==> src/rtl/alu_pkg.sv <==
// rtl/alu_pkg.sv - shared ALU func codes, muldiv op codes and muldiv FSM states
package alu_pkg;

    typedef enum logic [3:0] {
        ALU_ADD  = 4'd0,
        ALU_SUB  = 4'd1,
        ALU_SLL  = 4'd2,
        ALU_SLT  = 4'd3,
        ALU_SLTU = 4'd4,
        ALU_XOR  = 4'd5,
        ALU_SRL  = 4'd6,
        ALU_SRA  = 4'd7,
        ALU_OR   = 4'd8,
        ALU_AND  = 4'd9
    } alu_func_e;

    typedef enum logic [2:0] {
        MD_MUL    = 3'b000,
        MD_MULH   = 3'b001,
        MD_MULHSU = 3'b010,
        MD_MULHU  = 3'b011,
        MD_DIV    = 3'b100,
        MD_DIVU   = 3'b101,
        MD_REM    = 3'b110,
        MD_REMU   = 3'b111
    } muldiv_op_e;

    typedef enum logic [1:0] {
        MD_IDLE   = 2'd0,
        MD_CALC   = 2'd1,
        MD_FINISH = 2'd2
    } muldiv_state_e;

    // value1 is interpreted as two's complement for these ops
    function automatic logic op_signed1(input logic [2:0] op);
        return op inside {MD_MUL, MD_MULH, MD_MULHSU, MD_DIV, MD_REM};
    endfunction

    // value2 is interpreted as two's complement for these ops
    function automatic logic op_signed2(input logic [2:0] op);
        return op inside {MD_MUL, MD_MULH, MD_DIV, MD_REM};
    endfunction

endpackage

==> src/rtl/muldiv_unit_if.sv <==
// rtl/muldiv_unit_if.sv - request/result bundle between a core and muldiv_unit
interface muldiv_unit_if #(parameter int size = 32);
    logic            start;
    logic [size-1:0] value1;
    logic [size-1:0] value2;
    logic [2:0]      func_type;
    logic            busy;
    logic            done;
    logic [size-1:0] result;

    modport master (output start, value1, value2, func_type, input busy, done, result);
    modport slave  (input start, value1, value2, func_type, output busy, done, result);
endinterface

==> src/rtl/muldiv_sign_fix.sv <==
// rtl/muldiv_sign_fix.sv - operand magnitudes, result sign decision and result negation
module muldiv_sign_fix
    import alu_pkg::*;
#(
    parameter int size = 32
) (
    input  logic [size-1:0]   i_value1,
    input  logic [size-1:0]   i_value2,
    input  logic [2:0]        i_func,
    input  logic [2*size-1:0] i_raw,
    input  logic              i_neg,
    output logic [size-1:0]   o_mag1,
    output logic [size-1:0]   o_mag2,
    output logic              o_neg,
    output logic [2*size-1:0] o_fixed
);
    logic w_s1;
    logic w_s2;

    assign w_s1   = op_signed1(i_func) & i_value1[size-1];
    assign w_s2   = op_signed2(i_func) & i_value2[size-1];
    assign o_mag1 = w_s1 ? -i_value1 : i_value1;
    assign o_mag2 = w_s2 ? -i_value2 : i_value2;

    // Quotient of a divide by zero stays all-ones, so it is never negated;
    // remainder always takes the dividend's sign.
    always_comb begin
        o_neg = 1'b0;
        if (!i_func[2])
            o_neg = w_s1 ^ w_s2;
        else if (!i_func[1])
            o_neg = (w_s1 ^ w_s2) & (|i_value2);
        else
            o_neg = w_s1;
    end

    assign o_fixed = i_neg ? -i_raw : i_raw;
endmodule

==> src/rtl/muldiv_unit.sv <==
// rtl/muldiv_unit.sv - iterative radix-2 multiply/divide unit with fixed latency
module muldiv_unit
    import alu_pkg::*;
#(
    parameter int size = 32
) (
    input  logic         clk,
    input  logic         rst_n,
    muldiv_unit_if.slave bus
);
    localparam int              CW       = $clog2(size) + 1;
    localparam logic [CW-1:0]   CNT_LAST = CW'(size - 1);

    muldiv_state_e   r_state;
    logic [2:0]      r_func;
    logic [size-1:0] r_hi;
    logic [size-1:0] r_lo;
    logic [size-1:0] r_op;
    logic [size-1:0] r_result;
    logic [CW-1:0]   r_cnt;
    logic            r_neg;
    logic            r_busy;
    logic            r_done;

    logic [size-1:0]   w_mag1;
    logic [size-1:0]   w_mag2;
    logic              w_neg;
    logic [2*size-1:0] w_raw;
    logic [2*size-1:0] w_fixed;
    logic [size:0]     w_sum;
    logic [size:0]     w_shift;
    logic [size-1:0]   w_diff;
    logic              w_ge;

    muldiv_sign_fix #(.size(size)) u_sign_fix (
        .i_value1 (bus.value1),
        .i_value2 (bus.value2),
        .i_func   (bus.func_type),
        .i_raw    (w_raw),
        .i_neg    (r_neg),
        .o_mag1   (w_mag1),
        .o_mag2   (w_mag2),
        .o_neg    (w_neg),
        .o_fixed  (w_fixed)
    );

    // Multiply step: r_hi:r_lo is the product accumulator, multiplier shifts out of r_lo
    assign w_sum   = {1'b0, r_hi} + {1'b0, {size{r_lo[0]}} & r_op};
    // Divide step: r_hi is the partial remainder, dividend bits shift out of r_lo
    assign w_shift = {r_hi, r_lo[size-1]};
    assign w_ge    = w_shift >= {1'b0, r_op};
    assign w_diff  = w_shift[size-1:0] - r_op;

    // Select the unsigned magnitude result to be sign-corrected in FINISH
    always_comb begin
        w_raw = {r_hi, r_lo};
        case (r_func)
            MD_DIV, MD_DIVU: w_raw = {{size{1'b0}}, r_lo};
            MD_REM, MD_REMU: w_raw = {{size{1'b0}}, r_hi};
            default:         w_raw = {r_hi, r_lo};
        endcase
    end

    // Control FSM plus datapath registers; busy/done/result are registered
    always_ff @(posedge clk) begin
        if (!rst_n) begin
            r_state  <= MD_IDLE;
            r_func   <= MD_MUL;
            r_hi     <= '0;
            r_lo     <= '0;
            r_op     <= '0;
            r_result <= '0;
            r_cnt    <= '0;
            r_neg    <= 1'b0;
            r_busy   <= 1'b0;
            r_done   <= 1'b0;
        end else begin
            r_done <= 1'b0;
            case (r_state)
                MD_IDLE: begin
                    if (bus.start) begin
                        r_func  <= bus.func_type;
                        r_hi    <= '0;
                        r_lo    <= bus.func_type[2] ? w_mag1 : w_mag2;
                        r_op    <= bus.func_type[2] ? w_mag2 : w_mag1;
                        r_neg   <= w_neg;
                        r_cnt   <= '0;
                        r_busy  <= 1'b1;
                        r_state <= MD_CALC;
                    end
                end
                MD_CALC: begin
                    if (!r_func[2]) begin
                        r_hi <= w_sum[size:1];
                        r_lo <= {w_sum[0], r_lo[size-1:1]};
                    end else begin
                        r_hi <= w_ge ? w_diff : w_shift[size-1:0];
                        r_lo <= {r_lo[size-2:0], w_ge};
                    end
                    r_cnt <= r_cnt + 1'b1;
                    if (r_cnt == CNT_LAST)
                        r_state <= MD_FINISH;
                end
                MD_FINISH: begin
                    if (r_func inside {MD_MULH, MD_MULHSU, MD_MULHU})
                        r_result <= w_fixed[2*size-1:size];
                    else
                        r_result <= w_fixed[size-1:0];
                    r_done  <= 1'b1;
                    r_busy  <= 1'b0;
                    r_state <= MD_IDLE;
                end
                default: r_state <= MD_IDLE;
            endcase
        end
    end

    assign bus.busy   = r_busy;
    assign bus.done   = r_done;
    assign bus.result = r_result;
endmodule

==> src/flat_wrapper.sv <==
// flat-port wrapper written by rule: the top's interface ports become plain ports
module muldiv_unit_flat import alu_pkg::*;
#(
    parameter int size = 32
)
  (clk, rst_n, bus_start, bus_value1, bus_value2, bus_func_type, bus_busy, bus_done, bus_result);
  muldiv_unit_if #(.size(size)) bus_i ();
  input  logic clk;
  input  logic rst_n;
  input wire logic [$bits(bus_i.start)-1:0] bus_start;
  input wire logic [$bits(bus_i.value1)-1:0] bus_value1;
  input wire logic [$bits(bus_i.value2)-1:0] bus_value2;
  input wire logic [$bits(bus_i.func_type)-1:0] bus_func_type;
  output wire logic [$bits(bus_i.busy)-1:0] bus_busy;
  output wire logic [$bits(bus_i.done)-1:0] bus_done;
  output wire logic [$bits(bus_i.result)-1:0] bus_result;
  assign bus_i.start = bus_start;
  assign bus_i.value1 = bus_value1;
  assign bus_i.value2 = bus_value2;
  assign bus_i.func_type = bus_func_type;
  assign bus_busy = bus_i.busy;
  assign bus_done = bus_i.done;
  assign bus_result = bus_i.result;
  muldiv_unit #(.size(size)) u_core (.clk(clk), .rst_n(rst_n), .bus(bus_i));
endmodule
==> config.mk <==
export PLATFORM = asap7
export DESIGN_NAME = muldiv_unit_flat
export DESIGN_NICKNAME = d
export VERILOG_FILES = /design/src/rtl/alu_pkg.sv /design/src/rtl/muldiv_unit_if.sv /design/src/rtl/muldiv_sign_fix.sv /design/src/rtl/muldiv_unit.sv /design/src/flat_wrapper.sv
export SDC_FILE = /design/constraint.sdc
export NUM_CORES = 1
export LEC_CHECK = 0
export BUFFER_PORTS_ARGS = -buffer_cell BUFx3_ASAP7_75t_R
export CORE_ASPECT_RATIO = 0.8
export CORE_MARGIN = 1
export CORE_UTILIZATION = 30
export CORNER = BC
export DETAILED_ROUTE_END_ITERATION = 16
export SETUP_SLACK_MARGIN = 50.0
export SYNTH_ARGS = -nofsm -noshare
export SYNTH_HDL_FRONTEND = slang
export SYNTH_SLANG_ARGS = --single-unit
==> constraint.sdc <==
# times in ps, capacitances in fF
create_clock -name clk -period 830 [get_ports clk]
set_input_delay 83 -clock clk [delete_from_list [all_inputs] [get_ports clk]]
set_output_delay 83 -clock clk [all_outputs]
set_load 5 [all_outputs]
==> flow_summary.ini, run 1 <==
[run_status]
status = complete, no violations

[cells_and_area]
fin_cells = 2456
area_growth_pct = 5.07
nFillCells = 3890
mostFrequentLayoutCells = AO21x1, XNOR2x2, AND2x2, INVx1
diodes = 0
final_common_cell = AO21x1
layout-drive-gt1-share_pct = 45.0
fin_nets = 2274

[place]
dp_cells = 2423
io_buffers = 103
pre_cts_ws_ps = 359
routabilityCongestion = 0.646
dpl.hpwl_um = 6290

[timing]
fin_crit_sh_pct = 57.6
layout_min_cycle_time_ps = 478
slew_headroom_pct = 20.4
fin_skew_ps = 8.93
slew_viol_final = 0
final-hold-violation-count = 0
tightest_slew_ps = 255
setup_tns_ps = 0
layout_setup_ws_ps = 352
fmax_mhz = 2090
rsz0062_at_grt = false
setup_viol = 0

[floorplanning]
rows = 96
io-pin-count = 104
fp.dieH_um = 28.2
die_area_um2 = 979
start_util_pct = 30.4
placeableCoreArea_um2 = 847
die_w_um = 34.7

[flow_run]
timing.max_cap.violations = 0

[synthesis]
synth_top_flop_cell = DFFHQNx1
synth_top_area_share_pct = 16.1
ys_top_cells_by_area = DFFHQNx1, XNOR2x2, AO21x1
postSynthAreaPerCell_um2 = 0.114
syn_area_um2 = 257
ys_warn_count = 1
async_flop_share_pct = 0
ys_ff_latch = 142
yosysSeqAreaShare_pct = 16.1
syn-num-nets = 2321
synth_cell_types = 45
syn-instance-count = 2249
synth_largest_area_cell = DFFHQNx1

[clock_network]
clk_pin_slew_worst_paths_ps = 13
cts_hold_buf = 0
clk_latency_ps = 66
cts_max_level = 4
clock_sinks = 142
clock_path_buffers = 2
cts-root-buf = BUFx8
cts_resized = 0
postCtsSetupBuffers = 0
cts_tree = done
cts_buffers = 17

[setup_path]
reg2reg_depth = 11
crit_start = u_core.r_func[1]
critical_path_peak_fanout = 33
end_kind = flip-flop
arrival_ps = 535
path_class = reg -> reg
rr_startpoint = u_core.r_func[1]
r2r_end = u_core.bus.result[31]
cp.required_ps = 887
r2r_slack_ps = 352
crit_end = u_core.bus.result[31]
start_kind = flip-flop

[drt]
num_vias = 22341
drtIter0Drc = 676
viasPerCell = 9.10
drtAntennaViolNets = 0
drc = 0
firstDrtPassIters = 4
wirelength_um = 8070
routedWlPerCell_um = 3.29

[global_route]
grt_use_m3_pct = 15.0
grt_max_degree = 83
overflow = 0
grt_usage_pct = 9.55
grt_pass1_vias = 18758
groute.layer.m2.usage_pct = 25.9
grt_pass1_wl_um = 11500
grt_util_m4_pct = 5.41
top_usage_layer = M2

[pwr]
worst_ir_drop_vdd_mv = 2.45
leakagePower_nw = 198
cellPowerDensity_mw_per_mm2 = 4630

[worst_hold_path]
hold_path_class = reg -> reg
-- worst min-delay path by stage --
| stage | slack [ps] | from | cells past startpoint | to |
|---|---|---|---|---|
| floorplan | 34 | u_core.bus.result[0] | 1 | u_core.bus.result[0] |
| global placement | 36 | u_core.bus.result[0] | 1 | u_core.bus.result[0] |
| detailed placement | 36 | u_core.bus.result[0] | 1 | u_core.bus.result[0] |
| CTS | 36 | u_core.bus.result[0] | 1 | u_core.bus.result[0] |
| global route | 37 | u_core.bus.result[0] | 1 | u_core.bus.result[0] |
| finish | 36 | u_core.bus.result[0] | 1 | u_core.bus.result[0] |
-- stage by stage --
| stage | power, mW | hold WS, ps | utilization (%) | area [um2] |
|---|---|---|---|---|
| floorplan | 0.776 | 34.3 | - | 257 |
| global placement | 0.844 | 35.8 | 30.8 | 261 |
| detailed placement | 0.846 | 35.7 | 30.8 | 261 |
| CTS | 1.24 | 35.9 | 31.9 | 270 |
| global route | 1.28 | 36.8 | 31.9 | 270 |
| finish | 1.25 | 35.6 | 31.9 | 270 |
-- synth_stat cells (6+ instances only) --
master / instances
OA211x2: 146
OAI22x1: 8
OA21x2: 147
NOR3x1: 6
MAJx2: 41
AND5x1: 9
OA22x2: 8
AND3x1: 100
AO21x1: 222
AO31x2: 8
XNOR2x2: 194
AOI211x1: 22
AND2x2: 161
AO221x1: 34
OAI21x1: 35
AO22x1: 18
AO32x1: 43
BUFx2: 171
AND4x1: 25
AOI21x1: 26
OR3x1: 105
INVx1: 155
OR4x1: 27
AO222x2: 10
NAND2x1: 147
XOR2x2: 43
OR2x2: 72
DFFHQNx1: 142
NOR2x1: 70
OR5x1: 19
-- state kept, by name, summed over array words and instances, names as in the netlist --
signal	flops
u_core.r_state	2
u_core.r_lo	32
u_core.bus.busy	1
u_core.bus.done	1
u_core.r_cnt	6
u_core.r_func	3
u_core.r_op	32
u_core.bus.result	32
u_core.r_neg	1
u_core.r_hi	32
-- kinds of logic (layout without fill, tap and decap cells) --
group | Yosys count | after routing | share of synthesized area, %
AO/OA/AOI/OAI | 743 | 743 | 32.5
XOR/XNOR | 237 | 237 | 14.8
adder cells (fa/ha/maj) | 43 | 43 | 2.25
buffers and inverters | 333 | 299 | 7.78
flip-flops | 142 | 142 | 16.1
AND/OR/NAND/NOR | 751 | 751 | 26.5
-- report_power, final --
part | total, mW | switching, mW | internal [mW]
logic | 0.523 | 0.242 | 0.280
clock network | 0.400 | 0.148 | 0.252
registers | 0.328 | 0.0497 | 0.279
total | 1.25 | 0.440 | 0.811
-- metal layers --
| layer | vias to the layer above | routed length [um] |
|---|---|---|
| M1 | 7947 | - |
| M2 | 12274 | 3430 |
| M4 | 82 | 1400 |
| M5 | 6 | 74 |
| M7 | - | 0 |
| M6 | 0 | 10 |
| M3 | 2032 | 3150 |
-- worst max-delay path: stages (launching register included) --
cell and delay (ps):
DFFHQNx1 105, NOR2x1 96, BUFx3 49, AO21x1 35, AND3x1 23, AND5x1 24
AO31x2 17, OA211x2 32, OA211x2 30, XNOR2x2 22, AOI21x1 7, AO21x1 17
-- layout make-up --
class	count	area, um2	share of cell area, %
sequential	142	41.4	15.3
inverter	155	6.79	2.52
tap	241	7.03	2.60
timing repair buffer	112	10.1	3.74
multi-input combinational	1774	196	72.4
clock inverter	10	2.22	0.821
clock buffer	22	6.88	2.55
(Power assumes the default switching activity.)
==> run 2, diff against run 1 <==
Settings changed: ABC_AREA set to 1.
Clock period 830 ps to 470 ps, I/O delays scaled along.
==> flow_summary.ini, run 2 <==
[global_route]
grt_usage_pct = 9.46
grt_pass1_wl_um = 12300
grt_pass1_vias = 19528
grt_max_degree = 107
overflow = 0

[pwr]
worst_ir_drop_vdd_mv = 4.71
cellPowerDensity_mw_per_mm2 = 7320
leakagePower_nw = 204

[cells_and_area]
mostFrequentLayoutCells = INVx1, NOR2x1, NAND2x1, AO21x1, OAI21x1
nFillCells = 4608
regArea_um2 = 41.4
fin_nets = 2746
layout-drive-gt1-share_pct = 24.6
diodes = 0
final_common_cell = INVx1
area_growth_pct = 5.76
multi_input_area_um2 = 217

[floorplanning]
placeableCoreArea_um2 = 938
fp.dieH_um = 29.6
die_w_um = 36.4
die_area_mm2 = 0.00108
io-pin-count = 104
start_util_pct = 30.3
rows = 101

[synthesis]
synth_cell_types = 44
ys_top_cells_by_area = DFFHQNx1, OAI21x1, AOI21x1
postSynthAreaPerCell_um2 = 0.107
yosysSeqAreaShare_pct = 14.5
synth_common_cells = INVx1, NOR2x1, NAND2x1, AO21x1, OAI21x1
async_flop_share_pct = 0
syn-num-nets = 2732
synth_top_flop_cell = DFFHQNx1
syn-instance-count = 2660
synth_top_area_share_pct = 14.5
yosysMostFrequentCell = INVx1
ys_ff_latch = 142
ys_warn_count = 1
syn_area_um2 = 285
synth_largest_area_cell = DFFHQNx1

[setup_path]
arrival_ps = 447
crit_start = u_core.r_hi[19]
cp.required_ps = 518
rr_startpoint = u_core.r_hi[19]
path_class = reg -> reg
reg2reg_depth = 14
critical_path_peak_fanout = 32
r2r_slack_ps = 71
start_kind = flip-flop
end_kind = flip-flop

[worst_hold_path]
hold_path_class = in -> reg
hold_depth = 4
hold_path.startpoint = bus_func_type[0]

[place]
dpl.hpwl_um = 7000
routabilityCongestion = 0.640
io_buffers = 103

[timing]
fin_crit_sh_pct = 84.9
fin_skew_ps = 9.18
layout_min_cycle_time_ps = 399
fmax_mhz = 2510
whs_ps = 10.2
final-hold-violation-count = 0
setup_viol = 0
slew_headroom_pct = 27.0
tightest_slew_ps = 234
setup_tns_ps = 0
slew_viol_final = 0
rsz0062_at_grt = false

[clock_network]
cts_tree = done
cts_buffers = 17
cts-root-buf = BUFx8
clock_sinks = 142
cts_hold_buf = 1
clock_path_buffers = 2
cts_max_level = 4
cts_resized = 0
postCtsSetupBuffers = 0
clk_pin_slew_worst_paths_ps = 12
clk_latency_ps = 66

[drt]
num_vias = 23030
wirelength_um = 8510
drc = 0
firstDrtPassIters = 4
viasPerCell = 7.83
drtIter0Drc = 350
drtAntennaViolNets = 0
routedWlPerCell_um = 2.90

[run_status]
status = complete, no violations

[flow_run]
timing.max_cap.violations = 0
## run 2: changes by cell type in the layout (fill, tap and decap cells not counted), sizes merged, moves of 137 or more
cell | previous run | this run
NOR2 | 70 | 313
INV | 160 | 339
OAI21 | 35 | 256
AOI21 | 26 | 254
NAND2 | 147 | 316
OA211 | 146 | 9
XNOR2 | 194 | 40
## run 2: worst paths after layout
kind                               end
hold / removal        u_core.r_func[0]
setup reg to reg        u_core.r_hi[2]
setup / recovery        u_core.r_hi[2]
hold reg to reg   u_core.bus.result[0]
## run 2: routing by layer
layer	up-vias	track usage, %	wire (um)
M1	8740	-	-
M2	12743	25.5	3790
M3	1446	16.2	3570
M4	99	3.32	1010
M5	2	1.49	127
M6	0	0.0971	9
M7	-	0	0
## run 2: power by group
part	switching [mW]	internal, mW	total, mW
combinational	0.598	0.409	1.01
clock	0.272	0.383	0.655
sequential	0.0504	0.492	0.542
## run 2: cell type report
class / instances / area share (%)
clock buffers: 18 / 1.91
clock inverters: 14 / 0.935
inverters: 331 / 4.92
multi-input cells: 2047 / 72.0
flip-flops and latches: 142 / 13.8
well taps: 253 / 2.45
repair buffers: 135 / 3.98
## run 2: per-stage QoR
step | std cells | instance area, um2 | utilization [%] | worst slack (ps) | total power [mW]
6_report | 2940 | 301 | 32.1 | 70.8 | 2.20
5_1_grt | 2940 | 301 | 32.1 | 61.9 | 2.26
4_1_cts | 2940 | 301 | 32.1 | 87.1 | 2.20
3_5_place_dp | 2907 | 292 | 31.2 | 95.9 | 1.55
3_3_place_gp | 2907 | 292 | 31.2 | 98.1 | 1.55
2_1_floorplan | 2660 | 285 | - | 180 | 1.42
## run 2: logic make-up after synthesis
| group | synth area share, % |
|---|---|
| fa+ha+maj | 0.374 |
| xor+xnor | 8.79 |
| buf+inv | 9.27 |
| compound gates | 36.8 |
| simple gates | 30.2 |
| flops | 14.5 |
## run 2: critical path, stage by stage, from the launching register on
cell,delay (ps)
DFFHQNx1,58
INVx3,23
NAND2x1,10
NAND2x1,19
NOR2x1,23
NAND2x2,17
NOR2x1,14
NAND2x1,11
AOI21x1,11
OAI21x1,16
NAND2x2,35
INVx4,48
AND3x1,33
OAI21x1,8
AOI21x1,12
